==> src/rtl/pmod_ssd_scan_if.sv <==
// pmod_ssd_scan_if
// Groups the data-side and pin-side signals of the multiplexed seven-segment
// scanner into one bundle. The clock and reset stay as plain ports on the
// scanner.
//
// Signals (names are from the scanner's point of view):
//   i_data        [4*NUM_DIGITS] hex nibbles, nibble k = digit k
//   i_dp          [NUM_DIGITS]   decimal point per digit, sampled live
//   i_load        1              one-cycle request to capture i_data
//   i_blank_zeros 1              leading-zero suppression enable, live
//   i_brightness  [PWM_WIDTH]    duty control, 0 = dark, all ones = full on
//   o_seg         7              segments {g,f,e,d,c,b,a}, active high
//   o_dp          1              decimal point of the active digit
//   o_digit_en    [NUM_DIGITS]   one-hot active digit enable
//   o_seg_sel     1              LSB of the active digit index
//   o_pending     1              loaded data not yet committed to display
//   o_frame_done  1              one-cycle pulse when the scan wraps
//
// Modports: master = data source / pin observer, slave = the scanner.
interface pmod_ssd_scan_if #(
    parameter int NUM_DIGITS = 2,
    parameter int PWM_WIDTH  = 4
);
    logic [4*NUM_DIGITS-1:0] i_data;
    logic [NUM_DIGITS-1:0]   i_dp;
    logic                    i_load;
    logic                    i_blank_zeros;
    logic [PWM_WIDTH-1:0]    i_brightness;
    logic [6:0]              o_seg;
    logic                    o_dp;
    logic [NUM_DIGITS-1:0]   o_digit_en;
    logic                    o_seg_sel;
    logic                    o_pending;
    logic                    o_frame_done;

    modport master (
        output i_data, i_dp, i_load, i_blank_zeros, i_brightness,
        input  o_seg, o_dp, o_digit_en, o_seg_sel, o_pending, o_frame_done
    );

    modport slave (
        input  i_data, i_dp, i_load, i_blank_zeros, i_brightness,
        output o_seg, o_dp, o_digit_en, o_seg_sel, o_pending, o_frame_done
    );
endinterface

==> src/rtl/pmod_ssd_scan.sv <==
// pmod_ssd_scan
// Multiplexed seven-segment display driver. Scans NUM_DIGITS hex digits with
// a one-hot digit enable, each digit slot lasting 2^CLK_DIV_WIDTH clocks.
// Data loads are double buffered so a frame never mixes old and new digits,
// leading zeros can be blanked, each digit has its own decimal point, the
// whole display is PWM dimmed and a strobe marks each completed frame.
//
// Ports:
//   i_clock_125MHz  system clock, rising edge
//   i_reset_n       asynchronous active-low reset
//   ssd             pmod_ssd_scan_if.slave bundle (data in, pins out)
//
// All pin outputs are registered and lag the scan state by one clock.
module pmod_ssd_scan #(
    parameter int NUM_DIGITS    = 2,
    parameter int CLK_DIV_WIDTH = 15,
    parameter int PWM_WIDTH     = 4
) (
    input  logic            i_clock_125MHz,
    input  logic            i_reset_n,
    pmod_ssd_scan_if.slave  ssd
);

    localparam int IDX_W  = (NUM_DIGITS > 1) ? $clog2(NUM_DIGITS) : 1;
    localparam int DATA_W = 4 * NUM_DIGITS;
    localparam logic [IDX_W-1:0] LAST_IDX = IDX_W'(NUM_DIGITS - 1);

    // Hex nibble to active-high {g,f,e,d,c,b,a} segment pattern.
    function automatic logic [6:0] hex_to_seg(input logic [3:0] nib);
        logic [6:0] seg;
        case (nib)
            4'h0:    seg = 7'h3F;
            4'h1:    seg = 7'h06;
            4'h2:    seg = 7'h5B;
            4'h3:    seg = 7'h4F;
            4'h4:    seg = 7'h66;
            4'h5:    seg = 7'h6D;
            4'h6:    seg = 7'h7D;
            4'h7:    seg = 7'h07;
            4'h8:    seg = 7'h7F;
            4'h9:    seg = 7'h6F;
            4'hA:    seg = 7'h77;
            4'hB:    seg = 7'h7C;
            4'hC:    seg = 7'h39;
            4'hD:    seg = 7'h5E;
            4'hE:    seg = 7'h79;
            4'hF:    seg = 7'h71;
            default: seg = 7'h00;
        endcase
        return seg;
    endfunction

    // Scan state
    logic [CLK_DIV_WIDTH-1:0] cnt_r;
    logic [IDX_W-1:0]         idx_r;
    logic [DATA_W-1:0]        staging_r;
    logic [DATA_W-1:0]        display_r;
    logic                     pending_r;

    // Registered pin drivers
    logic [6:0]               seg_r;
    logic                     dp_r;
    logic [NUM_DIGITS-1:0]    digit_en_r;
    logic                     seg_sel_r;
    logic                     frame_done_r;

    // Combinational next values
    logic                     tick_s;
    logic                     wrap_s;
    logic [NUM_DIGITS-1:0]    zero_from_s;
    logic [3:0]               nib_s;
    logic                     dp_sel_s;
    logic                     zero_sel_s;
    logic                     blank_s;
    logic                     on_s;
    logic [6:0]               seg_nxt_s;
    logic                     dp_nxt_s;
    logic [NUM_DIGITS-1:0]    digit_en_nxt_s;

    assign tick_s = &cnt_r;
    assign wrap_s = tick_s && (idx_r == LAST_IDX);

    // Free-running prescaler; one full wrap is one digit slot.
    always_ff @(posedge i_clock_125MHz or negedge i_reset_n) begin
        if (!i_reset_n) begin
            cnt_r <= {CLK_DIV_WIDTH{1'b0}};
        end else begin
            cnt_r <= cnt_r + CLK_DIV_WIDTH'(1'b1);
        end
    end

    // Digit index advances once per slot and wraps after the last digit.
    always_ff @(posedge i_clock_125MHz or negedge i_reset_n) begin
        if (!i_reset_n) begin
            idx_r <= {IDX_W{1'b0}};
        end else if (tick_s) begin
            if (idx_r == LAST_IDX) begin
                idx_r <= {IDX_W{1'b0}};
            end else begin
                idx_r <= idx_r + IDX_W'(1'b1);
            end
        end else begin
            idx_r <= idx_r;
        end
    end

    // Double buffer: loads land in staging and are committed only at the
    // frame boundary. A load on the boundary cycle itself bypasses staging
    // so the new value is never left waiting a whole extra frame.
    always_ff @(posedge i_clock_125MHz or negedge i_reset_n) begin
        if (!i_reset_n) begin
            staging_r <= {DATA_W{1'b0}};
            display_r <= {DATA_W{1'b0}};
            pending_r <= 1'b0;
        end else if (wrap_s && ssd.i_load) begin
            staging_r <= ssd.i_data;
            display_r <= ssd.i_data;
            pending_r <= 1'b0;
        end else if (wrap_s) begin
            staging_r <= staging_r;
            display_r <= staging_r;
            pending_r <= 1'b0;
        end else if (ssd.i_load) begin
            staging_r <= ssd.i_data;
            display_r <= display_r;
            pending_r <= 1'b1;
        end else begin
            staging_r <= staging_r;
            display_r <= display_r;
            pending_r <= pending_r;
        end
    end

    // Pick the active digit, apply blanking and PWM gating.
    always_comb begin
        nib_s      = display_r[3:0];
        dp_sel_s   = ssd.i_dp[0];
        zero_sel_s = 1'b0;
        // zero_from_s[k]: nibbles k..NUM_DIGITS-1 are all zero. Shifting
        // right by 4*k drops the lower nibbles and fills with zeros.
        for (int k = 0; k < NUM_DIGITS; k++) begin
            zero_from_s[k] = ~|(display_r >> (4 * k));
        end
        for (int k = 0; k < NUM_DIGITS; k++) begin
            nib_s      = (idx_r == IDX_W'(k)) ? display_r[4*k +: 4] : nib_s;
            dp_sel_s   = (idx_r == IDX_W'(k)) ? ssd.i_dp[k]         : dp_sel_s;
            zero_sel_s = (idx_r == IDX_W'(k)) ? zero_from_s[k]      : zero_sel_s;
        end
        // Digit 0 always shows something, even a plain zero.
        blank_s = ssd.i_blank_zeros && (idx_r != {IDX_W{1'b0}}) && zero_sel_s;
        // All-ones brightness is forced on so full duty really is 100%.
        on_s = (&ssd.i_brightness) ||
               (cnt_r[CLK_DIV_WIDTH-1 -: PWM_WIDTH] < ssd.i_brightness);
        if (on_s) begin
            seg_nxt_s      = blank_s ? 7'h00 : hex_to_seg(nib_s);
            dp_nxt_s       = dp_sel_s;
            digit_en_nxt_s = NUM_DIGITS'(1'b1) << idx_r;
        end else begin
            seg_nxt_s      = 7'h00;
            dp_nxt_s       = 1'b0;
            digit_en_nxt_s = {NUM_DIGITS{1'b0}};
        end
    end

    // Register every pin so the connector sees glitch-free levels.
    always_ff @(posedge i_clock_125MHz or negedge i_reset_n) begin
        if (!i_reset_n) begin
            seg_r        <= 7'h00;
            dp_r         <= 1'b0;
            digit_en_r   <= {NUM_DIGITS{1'b0}};
            seg_sel_r    <= 1'b0;
            frame_done_r <= 1'b0;
        end else begin
            seg_r        <= seg_nxt_s;
            dp_r         <= dp_nxt_s;
            digit_en_r   <= digit_en_nxt_s;
            seg_sel_r    <= idx_r[0];
            frame_done_r <= wrap_s;
        end
    end

    assign ssd.o_seg        = seg_r;
    assign ssd.o_dp         = dp_r;
    assign ssd.o_digit_en   = digit_en_r;
    assign ssd.o_seg_sel    = seg_sel_r;
    assign ssd.o_pending    = pending_r;
    assign ssd.o_frame_done = frame_done_r;

endmodule
==> src/flat_wrapper.sv <==
// flat-port wrapper written by rule: the top's interface ports become plain ports
module pmod_ssd_scan_flat 
#(
    parameter int NUM_DIGITS    = 2,
    parameter int CLK_DIV_WIDTH = 15,
    parameter int PWM_WIDTH     = 4
)
  (i_clock_125MHz, i_reset_n, ssd_i_data, ssd_i_dp, ssd_i_load, ssd_i_blank_zeros, ssd_i_brightness, ssd_o_seg, ssd_o_dp, ssd_o_digit_en, ssd_o_seg_sel, ssd_o_pending, ssd_o_frame_done);
  pmod_ssd_scan_if #(.NUM_DIGITS(NUM_DIGITS), .PWM_WIDTH(PWM_WIDTH)) ssd_i ();
  input  logic i_clock_125MHz;
  input  logic i_reset_n;
  input wire logic [$bits(ssd_i.i_data)-1:0] ssd_i_data;
  input wire logic [$bits(ssd_i.i_dp)-1:0] ssd_i_dp;
  input wire logic [$bits(ssd_i.i_load)-1:0] ssd_i_load;
  input wire logic [$bits(ssd_i.i_blank_zeros)-1:0] ssd_i_blank_zeros;
  input wire logic [$bits(ssd_i.i_brightness)-1:0] ssd_i_brightness;
  output wire logic [$bits(ssd_i.o_seg)-1:0] ssd_o_seg;
  output wire logic [$bits(ssd_i.o_dp)-1:0] ssd_o_dp;
  output wire logic [$bits(ssd_i.o_digit_en)-1:0] ssd_o_digit_en;
  output wire logic [$bits(ssd_i.o_seg_sel)-1:0] ssd_o_seg_sel;
  output wire logic [$bits(ssd_i.o_pending)-1:0] ssd_o_pending;
  output wire logic [$bits(ssd_i.o_frame_done)-1:0] ssd_o_frame_done;
  assign ssd_i.i_data = ssd_i_data;
  assign ssd_i.i_dp = ssd_i_dp;
  assign ssd_i.i_load = ssd_i_load;
  assign ssd_i.i_blank_zeros = ssd_i_blank_zeros;
  assign ssd_i.i_brightness = ssd_i_brightness;
  assign ssd_o_seg = ssd_i.o_seg;
  assign ssd_o_dp = ssd_i.o_dp;
  assign ssd_o_digit_en = ssd_i.o_digit_en;
  assign ssd_o_seg_sel = ssd_i.o_seg_sel;
  assign ssd_o_pending = ssd_i.o_pending;
  assign ssd_o_frame_done = ssd_i.o_frame_done;
  pmod_ssd_scan #(.NUM_DIGITS(NUM_DIGITS), .CLK_DIV_WIDTH(CLK_DIV_WIDTH), .PWM_WIDTH(PWM_WIDTH)) u_core (.i_clock_125MHz(i_clock_125MHz), .i_reset_n(i_reset_n), .ssd(ssd_i));
endmodule
==> config.mk <==
export PLATFORM = asap7
export DESIGN_NAME = pmod_ssd_scan_flat
export DESIGN_NICKNAME = d
export VERILOG_FILES = /design/src/rtl/pmod_ssd_scan_if.sv /design/src/rtl/pmod_ssd_scan.sv /design/src/flat_wrapper.sv
export SDC_FILE = /design/constraint.sdc
export NUM_CORES = 1
export LEC_CHECK = 0
export ABC_AREA = 1
export BUFFER_PORTS_ARGS = -buffer_cell BUFx4_ASAP7_75t_R
export CAP_MARGIN = 20
export CORE_MARGIN = 1
export CORE_UTILIZATION = 63
export CORNER = BC
export DETAILED_ROUTE_END_ITERATION = 6
export PLACE_DENSITY = 0.86
export RECOVER_POWER = 100
export SYNTH_ARGS = -nofsm -noshare
export SYNTH_HDL_FRONTEND = slang
export SYNTH_SLANG_ARGS = --single-unit
==> constraint.sdc <==
# times in ps, capacitances in fF
create_clock -name i_clock_125MHz -period 341 [get_ports i_clock_125MHz]
set_input_delay 17.05 -clock i_clock_125MHz [delete_from_list [all_inputs] [get_ports i_clock_125MHz]]
set_output_delay 17.05 -clock i_clock_125MHz [all_outputs]
set_load 2 [all_outputs]
## Word-level counts from Yosys, hierarchy flattened

Memories as Yosys holds them, arrays and structs flattened.
Index checks and enable logic that the tools add are counted.

- Add/subtract/negate cells: 2
- $lt $le $gt $ge: 1
- Equal/unequal tests: 1
- Shift operators: 1
- Mux-type cells: 16
- Reduce and logical (&&, ||, !) cells: 15

Operators with widths:

| cell | number |
|---|---|
| 2-to-1 mux 8 bit | 5 |
| adder 15 x 1 -> 15 bit (second input constant) | 1 |
| AND reduction 15 bit | 1 |
| 2-to-1 mux 7 bit | 2 |
| OR reduction 8 bit | 1 |
| 2-to-1 mux 1 bit | 7 |
| logical AND 1 bit | 4 |
| < comparator 4 bit | 1 |
| 2-to-1 mux 4 bit | 1 |
| AND reduction 4 bit | 1 |
| nonzero test 2 bit | 2 |
| OR reduction 4 bit | 1 |
| nonzero test 3 bit | 1 |
| logical NOT 1 bit | 2 |
| 2-to-1 mux 2 bit | 1 |
| != test 2 bit (second input constant) | 1 |
| AND reduction 2 bit | 1 |
| << shifter 1 x 1 -> 2 bit (first input constant) | 1 |
| adder 1 bit (second input constant) | 1 |
| logical OR 1 bit | 1 |

- Register bits: 45
- Bits in read-only memories: 112
- Output and inout bits: 13
- Logic and storage cells: 47
- Memories kept: 1

Memory list:

| memory | words | bits a word | read ports | clocked after Yosys merged registers in | write ports | RTL line | text |
|---|---|---|---|---|---|---|---|
| (name not given) | 16 | 7 | 1 | 0 | 0 | pmod_ssd_scan.sv:31 | `case (nib)` |

## Longest topological paths before layout

Gate-level depths: netlist of run 1.

- Depth after elaboration: 6
- Gate-level depth with buffers: 9

## Worst setup path before layout of run 1

OpenSTA, ideal clock, no wires.

- Kind: register to register
- Start: register u_core.idx_r
- End: register u_core.seg_r[0] (netlist: u_core.ssd.o_seg[0])
- Library setup time: 15.0 ps
- Arrival time: 178.8 ps
- Path slack: 147.2 ps
- Cell stages (with the launch flop): 9
- Period minus slack after synthesis: 193.8 ps
- Cell sequence: DFFASRHQNx1 -> BUFx12f -> NAND2x2 -> OAI21x1 -> INVx2 -> AOI21x1 -> NAND2x1 -> NAND2x1 -> NOR2x2

- Cells in the longest elaborated chain, start to end: 4
- Elaborated cells between the ends (all ways): 7
- Classes of those cells: 4 x mux; 2 x reduce/logical; 1 x memory

RTL lines:

| what | RTL line | text |
|---|---|---|
| start: declaration | pmod_ssd_scan.sv:55 | `logic [IDX_W-1:0] idx_r;` |
| start signal: assignment | pmod_ssd_scan.sv:95 | `idx_r <= {IDX_W{1'b0}};` |
| start signal: assignment | pmod_ssd_scan.sv:98 | `idx_r <= {IDX_W{1'b0}};` |
| start signal: assignment | pmod_ssd_scan.sv:100 | `idx_r <= idx_r + IDX_W'(1'b1);` |
| 2-to-1 mux 4 bit, or another cell as far along | pmod_ssd_scan.sv:145 | `nib_s = (idx_r == IDX_W'(k)) ? display_r[4*k +: 4] : nib_s;` |
| memory (16 x 7 bit) / logical AND 1 bit (equally long branches) | - |  |
| 2-to-1 mux 7 bit (*) | pmod_ssd_scan.sv:155 | `seg_nxt_s = blank_s ? 7'h00 : hex_to_seg(nib_s);` |
| 2-to-1 mux 7 bit (*) | pmod_ssd_scan.sv:154 | `if (on_s) begin` |
| via u_core.seg_nxt_s[0] | pmod_ssd_scan.sv:76 | `logic [6:0] seg_nxt_s;` |
| end signal: assignment | pmod_ssd_scan.sv:174 | `seg_r <= seg_nxt_s;` |
| end: declaration | pmod_ssd_scan.sv:61 | `logic [6:0] seg_r;` |

Mark *: on every way through the listed nets, which the timed path passes. The rest lies on a longest branch.
A chain may end at the register's enable or synchronous reset.

## Final worst setup path of run 1

Same ends and word-level chain as after synthesis.

==> reports/results.ini, run 1 <==
[cts]
clock_sinks = 45
clockBufferDepth = 2
numCtsBuffers = 5
cts_tree = built
clkLatencyLatePin_ps = 40
root_buffer = BUFx2
cts_max_level = 2
ctsHoldBuffers = 3
cts_resized = 0
clk_pin_slew_ps = 29
cts_setup_buffers = 0

[status]
outcome = finished clean

[worst_hold_path]
hold_class = in2reg
hold_path_depth = 3
hold_path_end = u_core.ssd.o_dp$_DFF_PN0_
min_from = ssd_i_dp[1]

[timing]
slew_viol_final = 0
tightest_slew_ps = 151
min_period_ps = 273
tns_ps = 0
setup_viol = 0
grt_setup_unrepaired = false
period_share_pct = 80.0
fmax_mhz = 3660
finalClockSkew_ps = 3.81
worst_slack_ps = 68.1
finalHoldViolCount = 0
slew_headroom_pct = 52.9

[drt]
ant_nets = 0
drcViolationCount = 0
wl_per_cell_microns = 1.26
vias_per_cell = 5.46
via_count = 2046
drtPass1Iterations = 2
first_iter_violations = 41
routed_wl_microns = 473

[global_route]
grt_start_max_net_pins = 31
grt-ovfl-total = 0
grt_usage_pct = 7.30
grt_pass1_vias = 2050
grt_pass1_wl_microns = 856

[synth]
synth_area_per_cell_sq_um = 0.147
synth.distinct_cells = 26
syn_inst = 240
ys_ff_latch = 45
ys_seq_area_share_pct = 48.3
syn_area_sq_um = 35.3
ys_warn_count = 1

[power_and_ir_drop]
power.internal_mw = 0.203
vdd_drop_max_mv = 2.32
switching_power_mw = 0.0845
switching_share_pct = 29.4
p_clk_share_pct = 37.6
p_comb_share_pct = 11.5
p_seq_share_pct = 50.9
p_leak_nw = 21.8
powerDensity_mw_per_mm2 = 6870

[final_layout]
final_cell_mix = INVx1, DFFASRHQNx1, TIEHIx1
layout-drive-gt1-share_pct = 24.9
diodes = 0
area_growth_pct = 18.3
layout_commonest_cell = INVx1
nets = 338
n_fill_cell = 280
multi_input_area_sq_um = 15.1
ff_latch_area_sq_um = 17.1

[run]
maxCapViolations = 0

[setup_path]
arrival_ps = 301
rrSetupSlack_ps = 68
criticalPathCategory = reg2reg
worst_setup_path_end_kind = register
cp_max_fo = 13
reg2reg_to = u_core.ssd.o_seg[0]$_DFF_PN0_
r2r-start = u_core.idx_r$_DFFE_PN0P_
cp_data_required_time_ps = 369
startpoint_type = register
rr_worst_depth = 9

[die]
die-area_sq_um = 90.0
coreArea_sq_um = 54.3
io_pins = 31
die_x_microns = 9.49
fp-row-count = 27
die_y_microns = 9.49
start_util_pct = 65.1

[placement]
dp_hpwl_microns = 374
portBuffers = 30
dp_slack_ps = 107
place_congestion = 0.562

[Yosys cell counts]
cell type	number	area share [%]
DFFASRHQNx1	45	48
INVx1	45	5.6
NAND2x1	40	9.9
NOR2x1	22	5.4
OAI21x1	17	5.6
OA21x2	12	3.5
AOI21x1	10	3.3
XOR2x2	10	4.5
AO21x1	6	1.5
NAND2x2	6	2.5
NOR2x2	4	1.7
AND2x2	3	0.74
BUFx12f	2	1.5
BUFx2	2	0.41
INVx2	2	0.33
MAJx2	2	0.74
NAND3x1	2	0.91
XNOR2x2	2	0.91
AND3x1	1	0.25
AND4x1	1	0.29
INVx5	1	0.29
NAND3x2	1	0.83
NOR3x1	1	0.45
OR2x2	1	0.25
OR4x1	1	0.29
TIEHIx1	1	0.12
[metal layers]
metal | up-vias | share of wire, % | track usage [%] | routed length (microns)
M1 | 837 | - | - | -
M2 | 1094 | 34 | 14.8 | 162
M3 | 98 | 52 | 15.6 | 247
M4 | 17 | 9.9 | 2.85 | 47
M5 | 0 | 3.2 | 2.30 | 15
M6 | 0 | 0 | 0 | 0
M7 | - | 0 | 0 | 0
[flip-flops by register name, indices dropped and copies added, names as in the netlist]
| register | cells |
|---|---|
| u_core.ssd.o_frame_done | 1 |
| u_core.idx_r | 1 |
| u_core.staging_r | 8 |
| u_core.ssd.o_digit_en | 2 |
| u_core.display_r | 8 |
| u_core.cnt_r | 15 |
| u_core.ssd.o_pending | 1 |
| u_core.ssd.o_dp | 1 |
| u_core.ssd.o_seg_sel | 1 |
| u_core.ssd.o_seg | 7 |
[critical path: stages (launching register included)]
cell and delay [ps]:
DFFASRHQNx1 88, INVx1 49, NAND2x1 12, NAND2x1 39
NOR2x2 19, NOR2x1 14, INVx1 9, NAND2x1 11
NAND2x1 11, NOR2x2 7
[cell type report]
| type | instances | area share (%) |
|---|---|---|
| Sequential cell | 45 | 40.8 |
| Tap cell | 54 | 3.77 |
| Timing Repair Buffer | 33 | 7.78 |
| Tie cell | 45 | 4.71 |
| Clock buffer | 6 | 1.43 |
| Clock inverter | 2 | 0.349 |
| Multi-Input combinational cell | 142 | 36.1 |
| Inverter | 48 | 5.09 |
[power by group through the flow]
| stage | logic (mW) | clock network [mW] | registers, mW |
|---|---|---|---|
| after floorplan | 0.0187 | 0 | 0.151 |
| after global placement | 0.0321 | 0 | 0.151 |
| after detailed placement | 0.0324 | 0 | 0.151 |
| after CTS | 0.0332 | 0.110 | 0.146 |
| after global routing | 0.0351 | 0.114 | 0.146 |
| final | 0.0331 | 0.108 | 0.146 |
[per-stage QoR]
stage | util, % | hold slack, ps | area, sq um | std cells | power, mW
after floorplan | - | 0.147 | 37.3 | 284 | 0.169
after global placement | 75.9 | 33.9 | 41.2 | 364 | 0.183
after detailed placement | 75.9 | 33.4 | 41.2 | 364 | 0.183
after CTS | 77.7 | 1.83 | 42.2 | 375 | 0.289
after global routing | 76.9 | 0.932 | 41.8 | 375 | 0.295
final | 76.9 | 2.71 | 41.8 | 375 | 0.287
[worst max-delay path by stage]
stage | endpoint | depth (start not counted) | start | slack, ps
2_1_floorplan | u_core.ssd.o_seg[0]$_DFF_PN0_ | 8 | u_core.idx_r$_DFFE_PN0P_ | 147
3_3_place_gp | u_core.ssd.o_seg[0]$_DFF_PN0_ | 9 | u_core.idx_r$_DFFE_PN0P_ | 110
3_5_place_dp | u_core.ssd.o_seg[0]$_DFF_PN0_ | 9 | u_core.idx_r$_DFFE_PN0P_ | 107
4_1_cts | u_core.ssd.o_seg[0]$_DFF_PN0_ | 9 | u_core.idx_r$_DFFE_PN0P_ | 102
5_1_grt | u_core.ssd.o_seg[0]$_DFF_PN0_ | 9 | u_core.idx_r$_DFFE_PN0P_ | 57
6_report | u_core.ssd.o_seg[0]$_DFF_PN0_ | 9 | u_core.idx_r$_DFFE_PN0P_ | 68
[kinds of logic after synthesis]
| group | count (synthesis) | share of synthesized area (%) |
|---|---|---|
| other | 1 | 0.124 |
| DFF | 45 | 48.3 |
| adders and majority gates | 2 | 0.743 |
| xor gates and xnor gates | 12 | 5.45 |
| AOI/OAI and AO/OA | 45 | 13.9 |
| and+or+nand+nor | 83 | 23.5 |
| buffers and inverters | 52 | 8.09 |
Note: power is estimated with default switching activity, not from simulation.
==> inputs of run 2 (changes only) <==
--- a/config.mk
+++ b/config.mk
@@ -9,10 +9,10 @@
 export BUFFER_PORTS_ARGS = -buffer_cell BUFx4_ASAP7_75t_R
 export CAP_MARGIN = 20
 export CORE_MARGIN = 1
-export CORE_UTILIZATION = 63
+export CORE_UTILIZATION = 53
 export CORNER = BC
 export DETAILED_ROUTE_END_ITERATION = 6
-export PLACE_DENSITY = 0.86
+export PLACE_DENSITY = 0.78
 export RECOVER_POWER = 100
 export SYNTH_ARGS = -nofsm -noshare
 export SYNTH_HDL_FRONTEND = slang
==> constraint.sdc (replaced) <==
# times in ps, capacitances in fF
create_clock -name i_clock_125MHz -period 240 [get_ports i_clock_125MHz]
set_input_delay 12 -clock i_clock_125MHz [delete_from_list [all_inputs] [get_ports i_clock_125MHz]]
set_output_delay 12 -clock i_clock_125MHz [all_outputs]
set_load 2 [all_outputs]
==> reports/results.ini, run 2 (synthesis results as in run 1) <==
[power_and_ir_drop]
p_total_mw = 0.390  ; was 0.287 mW
vdd_drop_max_mv = 2.72  ; was 2.32 mV
p_leak_nw = 22.3  ; was 21.8 nW
powerDensity_mw_per_mm2 = 9110  ; was 6870 mW/mm^2

[placement]
dp_hpwl_microns = 355  ; was 374 microns
portBuffers = 30  ; unchanged
place_congestion = 0.539  ; was 0.562

[final_layout]
layout-drive-gt1-share_pct = 27.9  ; was 24.9%
area_growth_pct = 21.0  ; was 18.3%
top_register = u_core.cnt_r  ; unchanged
nets = 347  ; was 338
largestRegisters = u_core.cnt_r x15, u_core.display_r x8, u_core.staging_r x8  ; unchanged
largest_register_ffs = 15  ; unchanged
diodes = 0  ; unchanged
n_fill_cell = 350  ; was 280
layout_commonest_cell = INVx1  ; unchanged
final_cell_mix = INVx1, DFFASRHQNx1, TIEHIx1  ; unchanged

[setup_path]
cp_max_fo = 13  ; unchanged
cp_data_required_time_ps = 267  ; was 369 ps
criticalPathCategory = reg2reg  ; unchanged
slowest_stage = DFFASRHQNx1  ; unchanged
cpPeakStageDelay_ps = 42  ; was 88 ps
path_delay_family = simple AND/OR/NAND/NOR gates  ; unchanged
reg2reg_to = u_core.ssd.o_seg[3]$_DFF_PN0_  ; was u_core.ssd.o_seg[0]$_DFF_PN0_
arrival_ps = 241  ; was 301 ps
startpoint_type = register  ; unchanged
rrSetupSlack_ps = 26  ; was 68 ps
cp_cell_sequence = BUFx2 -> INVx5 -> NAND2x1 -> NAND2x2 -> NAND2x1 -> AOI21x1 -> NAND2x1 -> NAND2x1 -> NOR2x1  ; was INVx1 -> NAND2x1 -> NAND2x1 -> NOR2x2 -> NOR2x1 -> INVx1 -> NAND2x1 -> NAND2x1 -> NOR2x2
critPathMostFrequentCell = NAND2x1  ; unchanged
crit_start = u_core.idx_r$_DFFE_PN0P_  ; unchanged
r2r-start = u_core.idx_r$_DFFE_PN0P_  ; unchanged
endpoint = u_core.ssd.o_seg[3]$_DFF_PN0_  ; was u_core.ssd.o_seg[0]$_DFF_PN0_
worst_setup_path_end_kind = register  ; unchanged
cp.buffers_inverters = 2  ; unchanged
rr_worst_depth = 9  ; unchanged
crit_cells = 9  ; unchanged

[die]
coreArea_sq_um = 63.4  ; was 54.3 sq um
die_x_microns = 10.2  ; was 9.49 microns
io_pins = 31  ; unchanged
fp-row-count = 29  ; was 27
die-area_sq_um = 103  ; was 90.0 sq um
die_y_microns = 10.2  ; was 9.49 microns
start_util_pct = 55.7  ; was 65.1%

[drt]
drcViolationCount = 0  ; unchanged
vias_per_cell = 5.30  ; was 5.46
wl_per_cell_microns = 1.18  ; was 1.26 microns
drtPass1Iterations = 3  ; was 2
first_iter_violations = 45  ; was 41
via_count = 2058  ; was 2,046
routed_wl_microns = 456  ; was 473 microns
ant_nets = 0  ; unchanged

[status]
outcome = finished clean  ; unchanged

[cts]
clkLatencyLatePin_ps = 41  ; was 40 ps
cts_max_level = 2  ; unchanged
clk_pin_slew_ps = 29  ; about the same
clock_sinks = 45  ; unchanged
clockBufferDepth = 2  ; unchanged
root_buffer = BUFx2  ; unchanged
numCtsBuffers = 5  ; unchanged
cts_tree = built  ; unchanged

[timing]
tns_ps = 0  ; unchanged
slew_viol_final = 0  ; unchanged
setup_viol = 0  ; unchanged
finalHoldViolCount = 0  ; unchanged
fmax_mhz = 4670  ; was 3660 MHz
tightest_slew_ps = 147  ; was 151 ps
finalClockSkew_ps = 4.21  ; was 3.81 ps
min_period_ps = 214  ; was 273 ps
slew_headroom_pct = 54.0  ; was 52.9%
grt_setup_unrepaired = false  ; unchanged
period_share_pct = 89.1  ; was 80.0%

[global_route]
grt_start_max_net_pins = 46  ; was 31
grt_usage_pct = 6.38  ; was 7.30%
grt_pass1_wl_microns = 864  ; was 856 microns
grt-ovfl-total = 0  ; unchanged
grt_pass1_vias = 2143  ; was 2,050

[worst_hold_path]
hold_class = in2reg  ; unchanged

[run]
maxCapViolations = 0  ; unchanged

==> run 2: changes by cell type in the layout (fill, tap and decap cells not counted) <==
cell	before	now
NAND3x2	0	1
BUFx4	29	30
BUFx2	9	19
NAND2x2	4	5
NAND2x1	42	41
INVx3	2	0
NOR2x2	3	4
INVx5	0	1
INVx4	0	1
NAND3x1	3	2
BUFx12	1	0
NOR2x1	23	22
INVx2	2	1
==> run 2: metrics by stage <==
step / cell area, sq um / setup slack (ps) / util (%) / cells / hold WS [ps]
6_report: 42.7 / 26.1 / 67.4 / 388 / 2.32
3_3_place_gp: 41.4 / 44.3 / 65.3 / 369 / 28.7
2_1_floorplan: 37.3 / 46.2 / - / 284 / -4.90
5_1_grt: 42.7 / 14.2 / 67.4 / 388 / 1.27
3_5_place_dp: 41.4 / 40.2 / 65.3 / 369 / 28.5
4_1_cts: 42.8 / 34.6 / 67.5 / 388 / 1.40
==> run 2: cell type report <==
cell class / instances / area, sq um / share of cell area, %
Clock inverter: 1 / 0.0875 / 0.205
Sequential cell: 45 / 17.1 / 39.9
Inverter: 48 / 2.17 / 5.08
Multi-Input combinational cell: 142 / 15.3 / 35.8
Tap cell: 58 / 1.69 / 3.96
Tie cell: 45 / 1.97 / 4.60
Timing Repair Buffer: 42 / 3.94 / 9.21
Clock buffer: 7 / 0.510 / 1.19
==> run 2: how the worst min path moves through the flow <==
stage / start / to / cells past startpoint
2_1_floorplan: i_reset_n / u_core.cnt_r[0]$_DFF_PN0_ / 0
3_3_place_gp: i_reset_n / u_core.cnt_r[12]$_DFF_PN0_ / 1
3_5_place_dp: i_reset_n / u_core.cnt_r[12]$_DFF_PN0_ / 1
4_1_cts: ssd_i_load / u_core.ssd.o_pending$_DFFE_PN0P_ / 2
5_1_grt: ssd_i_load / u_core.ssd.o_pending$_DFFE_PN0P_ / 2
6_report: ssd_i_load / u_core.ssd.o_pending$_DFFE_PN0P_ / 2
==> run 2: repair_timing <==
action                                 in CTS  in global routing
setup buffers                               0                  0
endpoints found under the hold margin      61                  0
hold buffers                               11                  0
gates resized for setup                     0                  0
==> run 2: layer usage <==
metal,vias to the layer above,global-route usage [%],routed length [microns]
M1,855,-,-
M2,1111,13.8,174
M3,72,13.1,225
M4,18,2.58,41
M5,2,1.76,15
M6,0,0,0
M7,-,0,0
==> run 2: power by group <==
part           internal [mW]  switching, mW  total, mW
registers              0.206        0.00155      0.208
clock network         0.0417         0.0903      0.132
logic                 0.0227         0.0271     0.0498
total                  0.271          0.119      0.390
==> inputs of run 3 (changes only) <==
--- a/config.mk
+++ b/config.mk
@@ -7,7 +7,6 @@
 export LEC_CHECK = 0
 export ABC_AREA = 1
 export BUFFER_PORTS_ARGS = -buffer_cell BUFx4_ASAP7_75t_R
-export CAP_MARGIN = 20
 export CORE_MARGIN = 1
 export CORE_UTILIZATION = 53
 export CORNER = BC
==> constraint.sdc (replaced) <==
# times in ps, capacitances in fF
create_clock -name i_clock_125MHz -period 190 [get_ports i_clock_125MHz]
set_input_delay 9.5 -clock i_clock_125MHz [delete_from_list [all_inputs] [get_ports i_clock_125MHz]]
set_output_delay 9.5 -clock i_clock_125MHz [all_outputs]
set_load 2 [all_outputs]
==> reports/results.ini, run 3 (synthesis results as in run 1) <==
[final_layout]
final-instance-count-excl-fill = 410  ; was 388
fin_area_sq_um = 45.1  ; was 42.7 sq um
area_growth_pct = 27.7  ; was 21.0%
diodes = 0  ; unchanged
ff_latch_area_sq_um = 17.1  ; unchanged
n_fill_cell = 335  ; was 350
multi_input_area_sq_um = 15.4  ; was 15.3 sq um
nets = 369  ; was 347
final_cell_mix = INVx1, DFFASRHQNx1, TIEHIx1  ; unchanged
layout-drive-gt1-share_pct = 33.2  ; was 27.9%
largest_register_ffs = 15  ; unchanged
top_register = u_core.cnt_r  ; unchanged
largestRegisters = u_core.cnt_r x15, u_core.display_r x8, u_core.staging_r x8  ; unchanged

[setup_path]
cp_max_fo = 6  ; was 13
worst_setup_path_end_kind = register  ; unchanged
cp_data_required_time_ps = 218  ; was 267 ps
arrival_ps = 215  ; was 241 ps
rr_worst_depth = 10  ; was 9
criticalPathCategory = reg2reg  ; unchanged
startpoint_type = register  ; unchanged
r2r-start = u_core.idx_r$_DFFE_PN0P_  ; unchanged
reg2reg_to = u_core.ssd.o_seg[0]$_DFF_PN0_  ; was u_core.ssd.o_seg[3]$_DFF_PN0_
rrSetupSlack_ps = 3  ; was 26 ps

[placement]
portBuffers = 30  ; unchanged
dp_slack_ps = 3.35  ; was 40.2 ps
dp_hpwl_microns = 381  ; was 355 microns
placed_area_sq_um = 42.6  ; was 41.4 sq um
dpl.cell_count = 381  ; was 369
place_congestion = 0.553  ; was 0.539

[die]
start_util_pct = 55.7  ; unchanged
die-area_sq_um = 103  ; unchanged
fp-row-count = 29  ; unchanged
die_y_microns = 10.2  ; unchanged
die_x_microns = 10.2  ; unchanged
io_pins = 31  ; unchanged
coreArea_sq_um = 63.4  ; unchanged

[timing]
whs_ps = 5.45  ; was 2.32 ps
slew_headroom_pct = 56.4  ; was 54.0%
grt_setup_unrepaired = true  ; was false
period_share_pct = 98.3  ; was 89.1%
finalClockSkew_ps = 4.13  ; was 4.21 ps
fmax_mhz = 5350  ; was 4670 MHz
worst_slack_ps = 3.21  ; was 26.1 ps
tns_ps = 0  ; unchanged
tightest_slew_ps = 140  ; was 147 ps
min_period_ps = 187  ; was 214 ps
setup_viol = 0  ; unchanged
slew_viol_final = 0  ; unchanged
finalHoldViolCount = 0  ; unchanged

[cts]
clkLatencyLatePin_ps = 41  ; about the same
root_buffer = BUFx2  ; unchanged
clk_pin_slew_ps = 31  ; was 29 ps
numCtsBuffers = 5  ; unchanged
cts_max_level = 2  ; unchanged
clockBufferDepth = 2  ; unchanged
clock_sinks = 45  ; unchanged
cts_tree = built  ; unchanged

[global_route]
grt-ovfl-total = 0  ; unchanged
grt_pass1_vias = 2125  ; was 2,143
grt_pass1_wl_microns = 886  ; was 864 microns
grt_start_max_net_pins = 46  ; unchanged
grt_usage_pct = 6.55  ; was 6.38%

[power_and_ir_drop]
powerDensity_mw_per_mm2 = 11600  ; was 9110 mW/mm^2
vdd_drop_max_mv = 3.53  ; was 2.72 mV
p_leak_nw = 26.1  ; was 22.3 nW

[drt]
ant_nets = 0  ; unchanged
first_iter_violations = 46  ; was 45
drcViolationCount = 0  ; unchanged
drtPass1Iterations = 2  ; was 3
vias_per_cell = 5.23  ; was 5.30
via_count = 2143  ; was 2,058
wl_per_cell_microns = 1.20  ; was 1.18 microns
routed_wl_microns = 491  ; was 456 microns

[run]
maxCapViolations = 0  ; unchanged

[worst_hold_path]
min_from = ssd_i_brightness[1]  ; was ssd_i_load
hold_path_end = u_core.ssd.o_dp$_DFF_PN0_  ; was u_core.ssd.o_pending$_DFFE_PN0P_
hold_class = in2reg  ; unchanged
hold_path_depth = 3  ; was 2

[status]
outcome = finished clean  ; unchanged

## run 3: cell type report
class / count / area share, %
timing repair buffer: 64 / 13.4
sequential: 45 / 37.8
inverter: 48 / 4.85
multi-input combinational: 142 / 34.2
tie: 45 / 4.36
clock inverter: 2 / 0.323
tap: 58 / 3.75
clock buffer: 6 / 1.32
## run 3: power breakdown
| part | switching [mW] | total (mW) | leakage, nW | internal (mW) |
|---|---|---|---|---|
| logic | 0.0345 | 0.0635 | 20.4 | 0.0290 |
| registers | 0.00211 | 0.263 | 5.16 | 0.260 |
| clock network | 0.118 | 0.196 | 0.544 | 0.0778 |
| total | 0.154 | 0.522 | 26.1 | 0.367 |
## run 3: how the worst max path moves through the flow
stage / from / slack (ps) / end
finish: u_core.idx_r$_DFFE_PN0P_ / 3 / u_core.ssd.o_seg[0]$_DFF_PN0_
detailed placement: u_core.idx_r$_DFFE_PN0P_ / 3 / u_core.ssd.o_seg[0]$_DFF_PN0_
global placement: u_core.idx_r$_DFFE_PN0P_ / 7 / u_core.ssd.o_seg[0]$_DFF_PN0_
floorplan: u_core.idx_r$_DFFE_PN0P_ / -4 / u_core.ssd.o_seg[0]$_DFF_PN0_
global route: u_core.idx_r$_DFFE_PN0P_ / -5 / u_core.ssd.o_seg[0]$_DFF_PN0_
CTS: u_core.idx_r$_DFFE_PN0P_ / 2 / u_core.ssd.o_seg[3]$_DFF_PN0_
## run 3: layer usage
| metal | vias up | GRT usage, % | wire length [microns] |
|---|---|---|---|
| M1 | 898 | - | - |
| M2 | 1157 | 14.1 | 185 |
| M3 | 71 | 13.4 | 247 |
| M4 | 17 | 2.46 | 41 |
| M5 | 0 | 2.14 | 17 |
| M6 | 0 | 0 | 0 |
| M7 | - | 0 | 0 |
## run 3: repair_timing
action                     in CTS  in global routing
hold endpoints to repair       63                  0
setup endpoints to repair       1                  9
pin swaps                       1                  9
gates cloned                    0                  1
setup buffers                   1                  7
hold buffers                   12                  0
gates resized for setup         0                  3
## run 3: stage by stage
stage / utilization, % / total power [mW]
floorplan: - / 0.304
global placement: 67.2 / 0.328
detailed placement: 67.2 / 0.328
CTS: 69.9 / 0.525
global route: 71.1 / 0.539
finish: 71.1 / 0.522
## run 3: critical path: stages, from the launching register on
cell         delay [ps]
DFFASRHQNx1          54
BUFx6f               21
INVx5                 8
NAND2x2               7
NAND2x2              18
NOR2x2               15
NOR2x1               13
INVx1                 9
NAND2x1               9
NAND2x1              11
NOR2x2                7
